==> src/rtl/hpdl_pkg.sv <==
// hpdl_pkg: shared definitions for the HPDL-1414 text writer.
//   - hpdl_state_t : controller/strobe state encoding
//   - ASCII_*      : control characters interpreted by the writer
//   - DEF_*_CYC    : default strobe timing in clock cycles
//   - helpers      : character classification/folding, digit address
package hpdl_pkg;

    typedef enum logic [2:0] {
        IDLE       = 3'd0,
        SETUP      = 3'd1,
        PULSE      = 3'd2,
        HOLD       = 3'd3,
        CLEAR_NEXT = 3'd4
    } hpdl_state_t;

    localparam logic [7:0] ASCII_CR    = 8'h0D;
    localparam logic [7:0] ASCII_BS    = 8'h08;
    localparam logic [7:0] ASCII_FF    = 8'h0C;
    localparam logic [7:0] ASCII_SPACE = 8'h20;

    localparam int DEF_SETUP_CYC = 2;
    localparam int DEF_PULSE_CYC = 4;
    localparam int DEF_HOLD_CYC  = 2;

    // A zero-length phase would make the strobe sequence degenerate.
    function automatic int at_least_one(input int n);
        return (n < 1) ? 1 : n;
    endfunction

    // Printable range the display can show (lower case is folded).
    function automatic logic is_writable(input logic [7:0] b);
        return (b >= 8'h20) && (b <= 8'h7E);
    endfunction

    // Only meaningful for writable bytes: 0x60-0x7E fold onto 0x40-0x5E.
    function automatic logic [6:0] fold_char(input logic [7:0] b);
        logic [6:0] lo;
        lo = b[6:0];
        return (lo[6:5] == 2'b11) ? (lo - 7'h20) : lo;
    endfunction

    // Device address 0 is the rightmost digit, cursor 0 the leftmost.
    function automatic logic [1:0] digit_addr(input logic [3:0] cursor);
        return 2'd3 - cursor[1:0];
    endfunction

endpackage

==> src/rtl/hpdl_wr_strobe.sv <==
// hpdl_wr_strobe: SETUP -> PULSE -> HOLD write-strobe sequencer.
// Ports:
//   clk, rst_n : clock, asynchronous active-low reset
//   start      : begin a sequence (honoured only while phase == IDLE)
//   done       : high in the last HOLD cycle
//   strobe     : registered, high exactly during PULSE
//   phase      : current sequencer state (IDLE/SETUP/PULSE/HOLD)
module hpdl_wr_strobe
    import hpdl_pkg::*;
#(
    parameter int SETUP_CYC = DEF_SETUP_CYC,
    parameter int PULSE_CYC = DEF_PULSE_CYC,
    parameter int HOLD_CYC  = DEF_HOLD_CYC
) (
    input  logic        clk,
    input  logic        rst_n,
    input  logic        start,
    output logic        done,
    output logic        strobe,
    output hpdl_state_t phase
);

    localparam int S_N    = at_least_one(SETUP_CYC);
    localparam int P_N    = at_least_one(PULSE_CYC);
    localparam int H_N    = at_least_one(HOLD_CYC);
    localparam int SP_MAX = (S_N > P_N) ? S_N : P_N;
    localparam int MAX_N  = (SP_MAX > H_N) ? SP_MAX : H_N;
    localparam int CW     = (MAX_N > 1) ? $clog2(MAX_N) : 1;

    localparam logic [CW-1:0] S_LAST = CW'(S_N - 1);
    localparam logic [CW-1:0] P_LAST = CW'(P_N - 1);
    localparam logic [CW-1:0] H_LAST = CW'(H_N - 1);

    hpdl_state_t   phase_q, phase_d;
    logic [CW-1:0] cnt_q, cnt_d;
    logic          strobe_q;

    always_ff @(posedge clk or negedge rst_n) begin
        if (!rst_n) begin
            phase_q  <= IDLE;
            cnt_q    <= '0;
            strobe_q <= 1'b0;
        end else begin
            phase_q  <= phase_d;
            cnt_q    <= cnt_d;
            strobe_q <= (phase_d == PULSE);
        end
    end

    // Each phase counts 0..N-1 and clears the counter on exit.
    always_comb begin
        phase_d = phase_q;
        cnt_d   = cnt_q + CW'(1);
        done    = 1'b0;
        case (phase_q)
            IDLE: begin
                cnt_d = '0;
                if (start) phase_d = SETUP;
            end
            SETUP: begin
                if (cnt_q == S_LAST) begin
                    phase_d = PULSE;
                    cnt_d   = '0;
                end
            end
            PULSE: begin
                if (cnt_q == P_LAST) begin
                    phase_d = HOLD;
                    cnt_d   = '0;
                end
            end
            HOLD: begin
                if (cnt_q == H_LAST) begin
                    phase_d = IDLE;
                    cnt_d   = '0;
                    done    = 1'b1;
                end
            end
            default: begin
                phase_d = IDLE;
                cnt_d   = '0;
            end
        endcase
    end

    assign strobe = strobe_q;
    assign phase  = phase_q;

endmodule

==> src/rtl/hpdl_text_writer.sv <==
// hpdl_text_writer: streams received bytes onto four HPDL-1414 displays
// (16 digits) with cursor handling and a clear-screen sequence.
// Ports:
//   clk, rst_n         : clock, asynchronous active-low reset
//   rx_data, rx_valid  : byte stream from the UART receiver
//   rx_ready           : byte accepted when rx_valid && rx_ready
//   hpdl_d[6:0]        : shared display data bus
//   hpdl_a[1:0]        : shared digit address (0 = rightmost digit)
//   hpdl_wr_n[3:0]     : active-low write enable, one per display
//   busy               : write or clear sequence in progress
// Handshake: a byte transfers on a rising edge where rx_valid and rx_ready
// are both high; rx_ready depends only on internal state, never on rx_valid.
module hpdl_text_writer
    import hpdl_pkg::*;
#(
    parameter int SETUP_CYC      = DEF_SETUP_CYC,
    parameter int PULSE_CYC      = DEF_PULSE_CYC,
    parameter int HOLD_CYC       = DEF_HOLD_CYC,
    parameter bit CLEAR_ON_RESET = 1'b1
) (
    input  logic       clk,
    input  logic       rst_n,
    input  logic [7:0] rx_data,
    input  logic       rx_valid,
    output logic       rx_ready,
    output logic [6:0] hpdl_d,
    output logic [1:0] hpdl_a,
    output logic [3:0] hpdl_wr_n,
    output logic       busy
);

    // ctrl_q only uses IDLE, SETUP (a strobe sequence is running) and
    // CLEAR_NEXT; the sequencer supplies the finer SETUP/PULSE/HOLD phase.
    hpdl_state_t ctrl_q, ctrl_d;
    hpdl_state_t phase;
    hpdl_state_t state;
    logic [3:0]  cursor_q, cursor_d;
    logic [6:0]  d_q, d_d;
    logic [1:0]  a_q, a_d;
    logic [1:0]  disp_q, disp_d;
    logic        init_q, init_d;
    logic        clearing_q, clearing_d;
    logic        start, done, strobe;
    logic        accept;

    hpdl_wr_strobe #(
        .SETUP_CYC(SETUP_CYC),
        .PULSE_CYC(PULSE_CYC),
        .HOLD_CYC (HOLD_CYC)
    ) u_strobe (
        .clk   (clk),
        .rst_n (rst_n),
        .start (start),
        .done  (done),
        .strobe(strobe),
        .phase (phase)
    );

    always_ff @(posedge clk or negedge rst_n) begin
        if (!rst_n) begin
            ctrl_q     <= IDLE;
            cursor_q   <= '0;
            d_q        <= '0;
            a_q        <= '0;
            disp_q     <= '0;
            init_q     <= 1'b0;
            clearing_q <= 1'b0;
        end else begin
            ctrl_q     <= ctrl_d;
            cursor_q   <= cursor_d;
            d_q        <= d_d;
            a_q        <= a_d;
            disp_q     <= disp_d;
            init_q     <= init_d;
            clearing_q <= clearing_d;
        end
    end

    // init_q keeps rx_ready low between reset release and the first edge.
    assign rx_ready = (ctrl_q == IDLE) && init_q;
    assign accept   = rx_valid && rx_ready;

    always_comb begin
        ctrl_d     = ctrl_q;
        cursor_d   = cursor_q;
        d_d        = d_q;
        a_d        = a_q;
        disp_d     = disp_q;
        init_d     = init_q;
        clearing_d = clearing_q;
        start      = 1'b0;
        case (ctrl_q)
            IDLE: begin
                if (!init_q) begin
                    init_d = 1'b1;
                    if (CLEAR_ON_RESET) begin
                        clearing_d = 1'b1;
                        cursor_d   = '0;
                        ctrl_d     = CLEAR_NEXT;
                    end
                end else if (accept) begin
                    if (is_writable(rx_data)) begin
                        start  = 1'b1;
                        d_d    = fold_char(rx_data);
                        a_d    = digit_addr(cursor_q);
                        disp_d = cursor_q[3:2];
                        ctrl_d = SETUP;
                    end else if (rx_data == ASCII_CR) begin
                        cursor_d = '0;
                    end else if (rx_data == ASCII_BS) begin
                        if (cursor_q != 4'd0) cursor_d = cursor_q - 4'd1;
                    end else if (rx_data == ASCII_FF) begin
                        clearing_d = 1'b1;
                        cursor_d   = '0;
                        ctrl_d     = CLEAR_NEXT;
                    end
                end
            end
            CLEAR_NEXT: begin
                start  = 1'b1;
                d_d    = ASCII_SPACE[6:0];
                a_d    = digit_addr(cursor_q);
                disp_d = cursor_q[3:2];
                ctrl_d = SETUP;
            end
            SETUP: begin
                // The clear loop reuses the write cursor; it ends when the
                // cursor wraps from 15 back to 0.
                if (done) begin
                    cursor_d = cursor_q + 4'd1;
                    if (clearing_q && (cursor_q != 4'd15)) begin
                        ctrl_d = CLEAR_NEXT;
                    end else begin
                        clearing_d = 1'b0;
                        ctrl_d     = IDLE;
                    end
                end
            end
            default: ctrl_d = IDLE;
        endcase
    end

    assign state     = (ctrl_q == SETUP) ? phase : ctrl_q;
    assign busy      = (state != IDLE);
    assign hpdl_d    = d_q;
    assign hpdl_a    = a_q;
    // strobe is a register cleared asynchronously, so reset releases the
    // enable at once without waiting for a clock edge.
    assign hpdl_wr_n = strobe ? ~(4'b0001 << disp_q) : 4'hF;

endmodule

==> config.mk <==
export PLATFORM = asap7
export DESIGN_NAME = hpdl_text_writer
export DESIGN_NICKNAME = d
export VERILOG_FILES = /design/src/rtl/hpdl_pkg.sv /design/src/rtl/hpdl_wr_strobe.sv /design/src/rtl/hpdl_text_writer.sv
export SDC_FILE = /design/constraint.sdc
export NUM_CORES = 1
export LEC_CHECK = 0
export ABC_AREA = 0
export BUFFER_PORTS_ARGS = -buffer_cell BUFx2_ASAP7_75t_R
export CORE_MARGIN = 3
export CORE_UTILIZATION = 43
export CORNER = BC
export CTS_BUF_LIST = BUFx4_ASAP7_75t_R
export CTS_CLUSTER_DIAMETER = 10
export CTS_CLUSTER_SIZE = 20
export DETAILED_ROUTE_END_ITERATION = 8
export GPL_ROUTABILITY_DRIVEN = 0
export PLACE_DENSITY = 0.78
export RECOVER_POWER = 100
export SYNTH_ARGS = -nofsm -noshare
export SYNTH_HDL_FRONTEND = slang
export SYNTH_SLANG_ARGS = --single-unit
==> constraint.sdc <==
# times in ps, capacitances in fF
create_clock -name clk -period 170 [get_ports clk]
set_input_delay 25.5 -clock clk [delete_from_list [all_inputs] [get_ports clk]]
set_output_delay 25.5 -clock clk [all_outputs]
set_load 2 [all_outputs]
==> reports/results.ini, run 1 <==
[global_routing]
grt_pass1_vias = 1688
grt.overflow.total = 0
grt_start_max_net_pins = 25
grt_pass1_wl_um = 820
grt_use_total = 0.0371

[die]
io_pins = 26
start_util = 0.455
die_area_um2 = 172
die-width_um = 13.1
coreArea_um2 = 47.7
die_y_um = 13.1
rows = 25

[cells_and_area]
fin_util = 0.627
final_area_um2 = 30.0
drive_gt1_frac = 0.423
n_fill_cell = 266
area_growth_pct = 37.9
num_antenna_cells = 0
nets = 260
final_cells = 298

[placed_design]
placed_area_um2 = 28.8
dp_slack_ps = -23.3
io_buffers = 25
dp_cells = 289
hpwl_um = 410

[power]
leakage_nw = 19.6
p_total_mw = 0.288
power_density_nw_per_um2 = 9620
ir_drop_uv = 2960

[detailed_routing]
firstDrtPassIters = 3
wl_per_cell_um = 1.71
vias_per_cell = 6.12
drcViolationCount = 0
drt_iter0_markers = 51
vias = 1825
drt_wl_total_um = 511
ant_nets = 0

[critical_path]
crit_family = simple AND/OR/NAND/NOR gates
crit_fanout = 3
critPathBufInv = 0
cpMostUsedCell = OR5x1
crit_chain = OR5x1, OR4x1, OR5x1, OA211x2, AOI211x1
arrival_ps = 219
reg2reg_slack_ps = -21
cp-end-kind = flip-flop
rr_worst_depth = 5
reg2reg_to = cursor_q[3]$_DFFE_PN0P_
crit_path_max_incr_delay_ps = 50
cp-start-kind = flip-flop
cpMaxStageDelayCell = DFFASRHQNx1
crit_required_ps = 197
r2r-start = init_q$_DFFE_PN0P_
critPathKind = reg -> reg

[outcome]
status = finished, violations left
violations = negative setup slack

[hold_path]
min_path_type = in -> async

[logic_synthesis]
netlist_instances = 162
synth_area_per_cell_um2 = 0.134
ys_ff_latch = 24
seq_area_frac_synth = 0.419
synth_area_um2 = 21.7
yosys_warnings = 1
synth.distinct_cells = 29

[timing]
finClkSkew_ps = 2.24
tightest_slew_ps = 80.0
rsz0062_at_grt = yes
period_needed_ps = 191
hold_ws_ps = 3.87
slew_headroom = 0.750
tns_ps = -109
setup_violations = 9
finalHoldViolCount = 0
setup_ws_ps = -21.3
period_share = 1.13
drv_slew = 0
max_freq_ghz = 5.23

[clock_tree]
cts_tree = built
cts_max_level = 1
clk_path_buf_depth = 2
cts.clk_slew.worst_paths_ps = 20
cts.sinks = 24
root_buffer = BUFx4
clk_latency_ps = 40
cts_buffers = 3

[run]
timing.max_cap.violations = 0

cell usage after synthesis:
cell,instances,area [µm²]
AO221x1,3,0.437
BUFx6f,1,0.146
AOI21x1,3,0.350
AO21x1,15,1.31
OR4x1,7,0.714
AOI221x1,1,0.204
INVx1,27,1.18
OA21x2,8,0.816
OR3x1,8,0.700
AO32x1,2,0.233
TIEHIx1,1,0.0437
BUFx2,5,0.365
OR2x2,2,0.175
NOR2x1,9,0.787
OAI21x1,1,0.117
OA31x2,1,0.219
AO31x2,1,0.233
AND2x2,7,0.612
AOI211x1,2,0.350
AND4x1,2,0.204
AND5x1,1,0.117
XNOR2x2,1,0.160
AND3x1,9,0.787
OA211x2,10,1.17
XOR2x2,1,0.160
NOR3x1,1,0.160
NAND2x1,6,0.525
DFFASRHQNx1,24,9.10
OR5x1,3,0.350
sequential cells by signal, summed over array words and instances, names as in the netlist:
signal,cells
u_strobe.strobe,1
init_q,1
disp_q,2
ctrl_q,2
hpdl_a,2
clearing_q,1
cursor_q,4
u_strobe.cnt_q,2
hpdl_d,7
u_strobe.phase,2
layout make-up:
| type | instances | area [µm²] | area share |
|---|---|---|---|
| inverter | 27 | 1.20 | 0.0399 |
| tap | 50 | 1.46 | 0.0487 |
| clock inverter | 1 | 0.0583 | 0.00195 |
| timing repair buffer | 65 | 5.60 | 0.187 |
| multi-input combinational | 104 | 11.2 | 0.374 |
| sequential | 24 | 9.10 | 0.304 |
| tie | 24 | 1.05 | 0.0350 |
| clock buffer | 3 | 0.306 | 0.0102 |
layout by cell type, fill, tap and decap left out, types with 5 or more instances in the layout:
master	instances
DFFASRHQNx1	24
OR4x1	7
TIEHIx1	24
AND2x2	6
BUFx6f	5
BUFx3	34
OA21x2	8
OR3x1	8
AND3x1	8
BUFx2	26
NOR2x1	8
NAND2x1	5
AO21x1	15
OA211x2	10
INVx1	26
report_power, final:
part           internal, mW  switching [mW]
Combinational        0.0120          0.0213
Sequential            0.142               0
Clock                0.0447          0.0679
Total                 0.199          0.0892
cells by family after synthesis:
family                    synth area share
DFF                                  0.419
and+or+nand+nor                      0.236
AOI/OAI and AO/OA                    0.250
xor gates and xnor gates            0.0148
buffers and inverters               0.0779
other                              0.00201
per-layer routing:
metal	vias to the layer above	part of all wire	GRT usage	wire length, µm
M4	15	0.11	0.0113	56
M3	112	0.45	0.0707	231
M6	0	0	0	0
M1	720	-	-	-
M7	-	0	0	0
M2	978	0.40	0.0864	206
M5	0	0.029	0.0115	15
worst max path at each step:
stage	startpoint	to	cells past startpoint
after detailed placement	rx_data[6]	cursor_q[3]$_DFFE_PN0P_	7
final	init_q$_DFFE_PN0P_	cursor_q[3]$_DFFE_PN0P_	5
after CTS	init_q$_DFFE_PN0P_	cursor_q[3]$_DFFE_PN0P_	5
after floorplan	init_q$_DFFE_PN0P_	cursor_q[3]$_DFFE_PN0P_	5
after global routing	init_q$_DFFE_PN0P_	rx_ready	4
after global placement	rx_data[6]	cursor_q[3]$_DFFE_PN0P_	7
what timing repair did:
action / 4_1_cts / 5_1_grt
pin swaps: 6 / 2
hold buffers: 1 / 0
resized for setup: 6 / 1
endpoints found under the hold margin: 24 / 0
setup buffers: 2 / 3
endpoints found under the setup margin: 19 / 17
(Power assumes the default switching activity.)
==> run 2, diff against run 1 <==
--- a/config.mk
+++ b/config.mk
@@ -17,6 +17,7 @@
 export GPL_ROUTABILITY_DRIVEN = 0
 export PLACE_DENSITY = 0.78
 export RECOVER_POWER = 100
+export REMOVE_ABC_BUFFERS = 1
 export SYNTH_ARGS = -nofsm -noshare
 export SYNTH_HDL_FRONTEND = slang
 export SYNTH_SLANG_ARGS = --single-unit
==> reports/results.ini, run 2 (synthesis results as in run 1) <==
[power]
power_density_nw_per_um2 = 9430  ; -2.0%
switchingPower_mw = 0.0840  ; -5.9%
internal_power_mw = 0.198  ; -0.58%
swShare = 0.298  ; -0.0116
power_frac_clock = 0.373  ; -0.018
seqPwrFrac = 0.505  ; +0.011
leakage_nw = 19.5  ; -0.37%
power_frac_comb = 0.122  ; +0.006
ir_drop_uv = 3200  ; +7.9%

[placed_design]
hpwl_um = 421  ; +2.9%
placed_area_um2 = 28.6  ; -0.66%
io_buffers = 25  ; unchanged

[timing]
drv_slew = 0  ; unchanged
period_needed_ps = 184  ; -7.48 ps
tightest_slew_ps = 75.6  ; -4.38 ps
max_freq_ghz = 5.44  ; +4.1%
rsz0062_at_grt = yes
period_share = 1.08  ; -0.0440
tns_ps = -66.9  ; +42.5 ps
finalHoldViolCount = 0  ; unchanged
slew_headroom = 0.764  ; +0.0137
setup_ws_ps = -13.8  ; +7.48 ps
finClkSkew_ps = 2.53  ; +0.283 ps
setup_violations = 10  ; +1

[detailed_routing]
dr_wl_m4_um = 40  ; -29%
wl_per_cell_um = 1.74  ; +1.4%
drt_wl_total_um = 518  ; +1.4%
ant_nets = 0  ; unchanged
vias = 1850  ; +1.4%
drcViolationCount = 0  ; unchanged
vias_per_cell = 6.21  ; +1.4%
firstDrtPassIters = 4  ; +1
wl_m3_um = 274  ; +19%
m2_length_um = 172  ; -17%
drt_iter0_markers = 40  ; -22%

[cells_and_area]
nets = 261  ; +0.38%
multiInputGateArea_um2 = 11.1  ; -0.52%
final_area_um2 = 29.9  ; -0.24%
largest_reg_flops = 7  ; unchanged
final_common_cell = BUFx3
regArea_um2 = 9.10  ; unchanged
num_antenna_cells = 0  ; unchanged
drive_gt1_frac = 0.423  ; unchanged
final_cell_mix = 36 x BUFx3, 26 x INVx1, 26 x BUFx2
n_fill_cell = 240  ; -9.8%
area_growth_pct = 37.6

[critical_path]
crit_chain = BUFx3, INVx3, AND3x1, BUFx3, BUFx6f
crit_path_max_incr_delay_ps = 45  ; -5 ps
cpMaxStageDelayCell = DFFASRHQNx1
arrival_ps = 158  ; -60 ps
crit_fanout = 4  ; +1
cp-end-kind = primary output
cpMostUsedCell = BUFx3
critPathKind = reg -> out
crit_required_ps = 145  ; -53 ps
cp-start-kind = flip-flop

[clock_tree]
cts_buffers = 3  ; unchanged
clk_path_buf_depth = 2  ; unchanged
root_buffer = BUFx4
cts_max_level = 1  ; unchanged
cts.sinks = 24  ; unchanged
cts_tree = built
cts.clk_slew.worst_paths_ps = 19  ; -2 ps
clk_latency_ps = 40  ; about the same

[die]
die_y_um = 13.1  ; unchanged
start_util = 0.455  ; unchanged
io_pins = 26  ; unchanged
die-width_um = 13.1  ; unchanged
rows = 25  ; unchanged
coreArea_um2 = 47.7  ; unchanged
die_area_um2 = 172  ; unchanged

[run]
timing.max_cap.violations = 0  ; unchanged

[global_routing]
grt_pass1_vias = 1783  ; +5.6%
grt_pass1_wl_um = 823  ; +0.37%
grt.overflow.total = 0  ; unchanged
grt_use_total = 0.0369  ; -0.000247
grt_start_max_net_pins = 25  ; unchanged

[outcome]
status = finished, violations left
violations = negative setup slack

[hold_path]
min_path_type = in -> async

run 2: through the flow:
step / utilization / setup slack [ps] / instances / hold slack [ps] / power (mW)
finish: 0.626 / -13.8 / 298 / 6.65 / 0.282
global route: 0.626 / -18.3 / 298 / 6.83 / 0.291
floorplan: - / -44.4 / 179 / 8.60 / 0.159
CTS: 0.623 / -14.0 / 297 / 7.15 / 0.282
global placement: 0.599 / -18.2 / 289 / 39.0 / 0.180
detailed placement: 0.599 / -20.1 / 289 / 39.6 / 0.180
run 2: area by class of cell:
class / instances / area share
tie: 24 / 0.0351
inverter: 27 / 0.0405
sequential: 24 / 0.304
tap: 50 / 0.0488
multi-input combinational: 104 / 0.373
clock buffer: 3 / 0.0102
timing repair buffer: 66 / 0.188
run 2: what timing repair did:
item,in CTS,in global routing
resized for setup,11,3
endpoints found under the hold margin,24,0
endpoints found under the setup margin,17,12
hold buffers,1,0
pin swaps,8,9
setup buffers,4,2
gates cloned,0,0
run 2: final timing paths:
check | startpoint | to | slack, ps | cells past startpoint
max in group asynchronous | rst_n | hpdl_d[3]$_DFFE_PN0P_ | 149 | 2
max | init_q$_DFFE_PN0P_ | rx_ready | -14 | 5
min in group clk | rx_data[4] | hpdl_d[4]$_DFFE_PN0P_ | 8 | 2
min reg2reg | hpdl_d[6]$_DFFE_PN0P_ | hpdl_d[6]$_DFFE_PN0P_ | 44 | 1
min | rst_n | hpdl_d[5]$_DFFE_PN0P_ | 7 | 2
max reg2reg | init_q$_DFFE_PN0P_ | cursor_q[2]$_DFFE_PN0P_ | -10 | 6
run 2: power by group through the flow:
stage               combinational [mW]  sequential, mW  clock (mW)
finish                          0.0343           0.142       0.105
global route                    0.0363           0.142       0.112
CTS                             0.0340           0.142       0.106
detailed placement              0.0331           0.147           0
global placement                0.0327           0.147           0
floorplan                       0.0120           0.147           0
run 2: critical path, delay by kind of cell, from the launching register on:
kind / cells / cell delay [ps]
flops: 1 / 45
buf+inv: 4 / 52
simple gates: 1 / 20
run 2: per-layer routing:
layer	GRT usage	share of wire	vias to the layer above
M2	0.0720	0.33	1000
M4	0.00589	0.077	20
M3	0.0831	0.53	109
M7	0	0	-
M5	0.0158	0.058	0
M1	-	-	721
M6	0	0	0
==> run 3, diff against run 2 <==
--- a/config.mk
+++ b/config.mk
@@ -8,14 +8,14 @@
 export ABC_AREA = 0
 export BUFFER_PORTS_ARGS = -buffer_cell BUFx2_ASAP7_75t_R
 export CORE_MARGIN = 3
-export CORE_UTILIZATION = 43
+export CORE_UTILIZATION = 45
 export CORNER = BC
 export CTS_BUF_LIST = BUFx4_ASAP7_75t_R
 export CTS_CLUSTER_DIAMETER = 10
 export CTS_CLUSTER_SIZE = 20
 export DETAILED_ROUTE_END_ITERATION = 8
 export GPL_ROUTABILITY_DRIVEN = 0
-export PLACE_DENSITY = 0.78
+export PLACE_DENSITY = 0.81
 export RECOVER_POWER = 100
 export REMOVE_ABC_BUFFERS = 1
 export SYNTH_ARGS = -nofsm -noshare
==> reports/results.ini, run 3 (synthesis results as in run 1) <==
[power]
swShare = 0.295  ; -0.00283
power_frac_clock = 0.369  ; -0.004
power_density_nw_per_um2 = 9360  ; -0.73%
internal_power_mw = 0.200  ; +1.2%
power_frac_comb = 0.130  ; +0.008
p_total_mw = 0.284  ; +0.77%
seqPwrFrac = 0.502  ; -0.003
ir_drop_uv = 4430  ; +38%
leakage_nw = 20.3  ; +4.0%
switchingPower_mw = 0.0838  ; -0.19%

[critical_path]
critPathBufInv = 0  ; -4
reg2reg_to = cursor_q[3]$_DFFE_PN0P_
cp-start-kind = flip-flop
arrival_ps = 220  ; +61 ps
crit_fanout = 3  ; -1
setup.worst_path.start = init_q$_DFFE_PN0P_
rr_worst_depth = 5  ; -1
crit_chain = OR5x1, OR4x1, OR5x1, OA211x2, AOI211x1
critPathKind = reg -> reg
r2r-start = init_q$_DFFE_PN0P_
crit_family = simple AND/OR/NAND/NOR gates
reg2reg_slack_ps = -23  ; -13 ps
cpMostUsedCell = OR5x1
cpMaxStageDelayCell = DFFASRHQNx1
crit_required_ps = 197  ; +52 ps
crit_path_max_incr_delay_ps = 47  ; +2 ps
cp-end-kind = flip-flop

[clock_tree]
clk_path_buf_depth = 2  ; unchanged
cts.sinks = 24  ; unchanged
cts_buffers = 3  ; unchanged
cts_max_level = 1  ; unchanged
cts_tree = built
cts.clk_slew.worst_paths_ps = 19  ; about the same
clk_latency_ps = 40  ; about the same
root_buffer = BUFx4

[cells_and_area]
num_antenna_cells = 0  ; unchanged
drive_gt1_frac = 0.433  ; +0.00915
n_fill_cell = 239  ; -0.42%
area_growth_pct = 39.7
largest_reg_flops = 7  ; unchanged
final_common_cell = BUFx3
nets = 265  ; +1.5%
final_cell_mix = 33 x BUFx3, 30 x BUFx2, 26 x INVx1

[timing]
period_share = 1.14  ; +0.0556
hold_ws_ps = 6.46  ; -0.190 ps
finalHoldViolCount = 0  ; unchanged
drv_slew = 0  ; unchanged
finClkSkew_ps = 2.69  ; +0.167 ps
slew_headroom = 0.758  ; -0.00611
setup_ws_ps = -23.3  ; -9.45 ps
max_freq_ghz = 5.17  ; -4.9%
setup_violations = 11  ; +1
period_needed_ps = 193  ; +9.45 ps
tightest_slew_ps = 77.6  ; +1.95 ps
rsz0062_at_grt = yes

[run]
timing.max_cap.violations = 0  ; unchanged

[hold_path]
min_path_type = in -> async

[outcome]
violations = negative setup slack
status = finished, violations left

[detailed_routing]
wl_per_cell_um = 1.68  ; -3.4%
dr_wl_m4_um = 57  ; +43%
firstDrtPassIters = 4  ; unchanged
drcViolationCount = 0  ; unchanged
top_layer_used = M5
ant_nets = 0  ; unchanged
wl_m3_um = 239  ; -13%
vias = 1854  ; +0.22%
drt_iter0_markers = 58  ; +45%
drt_wl_total_um = 504  ; -2.7%
vias_per_cell = 6.18  ; -0.45%
m2_length_um = 167  ; -2.9%

[global_routing]
grt_pass1_vias = 1761  ; -1.2%
grt.overflow.total = 0  ; unchanged
grt_start_max_net_pins = 25  ; unchanged
grt_use_total = 0.0364  ; -0.000538
grt_pass1_wl_um = 797  ; -3.2%

[die]
coreArea_um2 = 44.8  ; -6.2%
die_y_um = 12.9  ; -1.2%
rows = 24  ; -4.0%
die-width_um = 12.9  ; -1.2%
io_pins = 26  ; unchanged
start_util = 0.485  ; +0.0301
die_area_um2 = 168  ; -2.4%

[placed_design]
hpwl_um = 405  ; -3.9%
io_buffers = 25  ; unchanged

-- run 3: layout make-up --
type	instances	area [µm²]	area share
flip-flops and latches	24	9.10	0.300
well taps	48	1.40	0.0461
tie cells	24	1.05	0.0346
repair buffers	70	6.09	0.201
inverters	27	1.20	0.0394
clock buffers	3	0.306	0.0101
multi-input cells	104	11.2	0.369
-- run 3: power by group through the flow --
stage,Sequential [mW],Clock (mW),Combinational (mW)
CTS,0.143,0.106,0.0364
floorplan,0.147,0,0.0120
detailed placement,0.147,0,0.0357
global placement,0.147,0,0.0355
global route,0.142,0.110,0.0389
finish,0.142,0.105,0.0368
-- run 3: metrics by stage --
| step | setup TNS [ps] | worst slack, ps | util | instances | area (µm²) |
|---|---|---|---|---|---|
| final | -141 | -23.3 | 0.677 | 300 | 30.3 |
| after global routing | -199 | -28.5 | 0.677 | 300 | 30.3 |
| after CTS | -90.8 | -22.3 | 0.674 | 299 | 30.2 |
| after detailed placement | -107 | -20.5 | 0.649 | 290 | 29.1 |
| after global placement | -101 | -18.3 | 0.649 | 290 | 29.1 |
| after floorplan | -210 | -44.4 | - | 179 | 22.2 |
-- run 3: worst max-delay path by stage --
stage	endpoint	cells after the start
after global placement	cursor_q[3]$_DFFE_PN0P_	6
after floorplan	cursor_q[2]$_DFFE_PN0P_	5
after detailed placement	cursor_q[3]$_DFFE_PN0P_	6
after global routing	cursor_q[3]$_DFFE_PN0P_	5
final	cursor_q[3]$_DFFE_PN0P_	5
after CTS	cursor_q[3]$_DFFE_PN0P_	5
-- run 3: per-layer routing --
metal	up-vias	global-route usage
M1	729	-
M2	968	0.0767
M3	129	0.0706
M4	28	0.00857
M5	0	0.0213
M6	0	0
M7	-	0
-- run 3: what timing repair did --
| item | 4_1_cts | 5_1_grt |
|---|---|---|
| setup buffers | 5 | 1 |
| gates resized for setup | 11 | 2 |
| gates cloned | 0 | 0 |
| pin swaps | 8 | 5 |
| hold buffers | 1 | 0 |
| endpoints found under the setup margin | 10 | 15 |
| hold endpoints to repair | 24 | 0 |
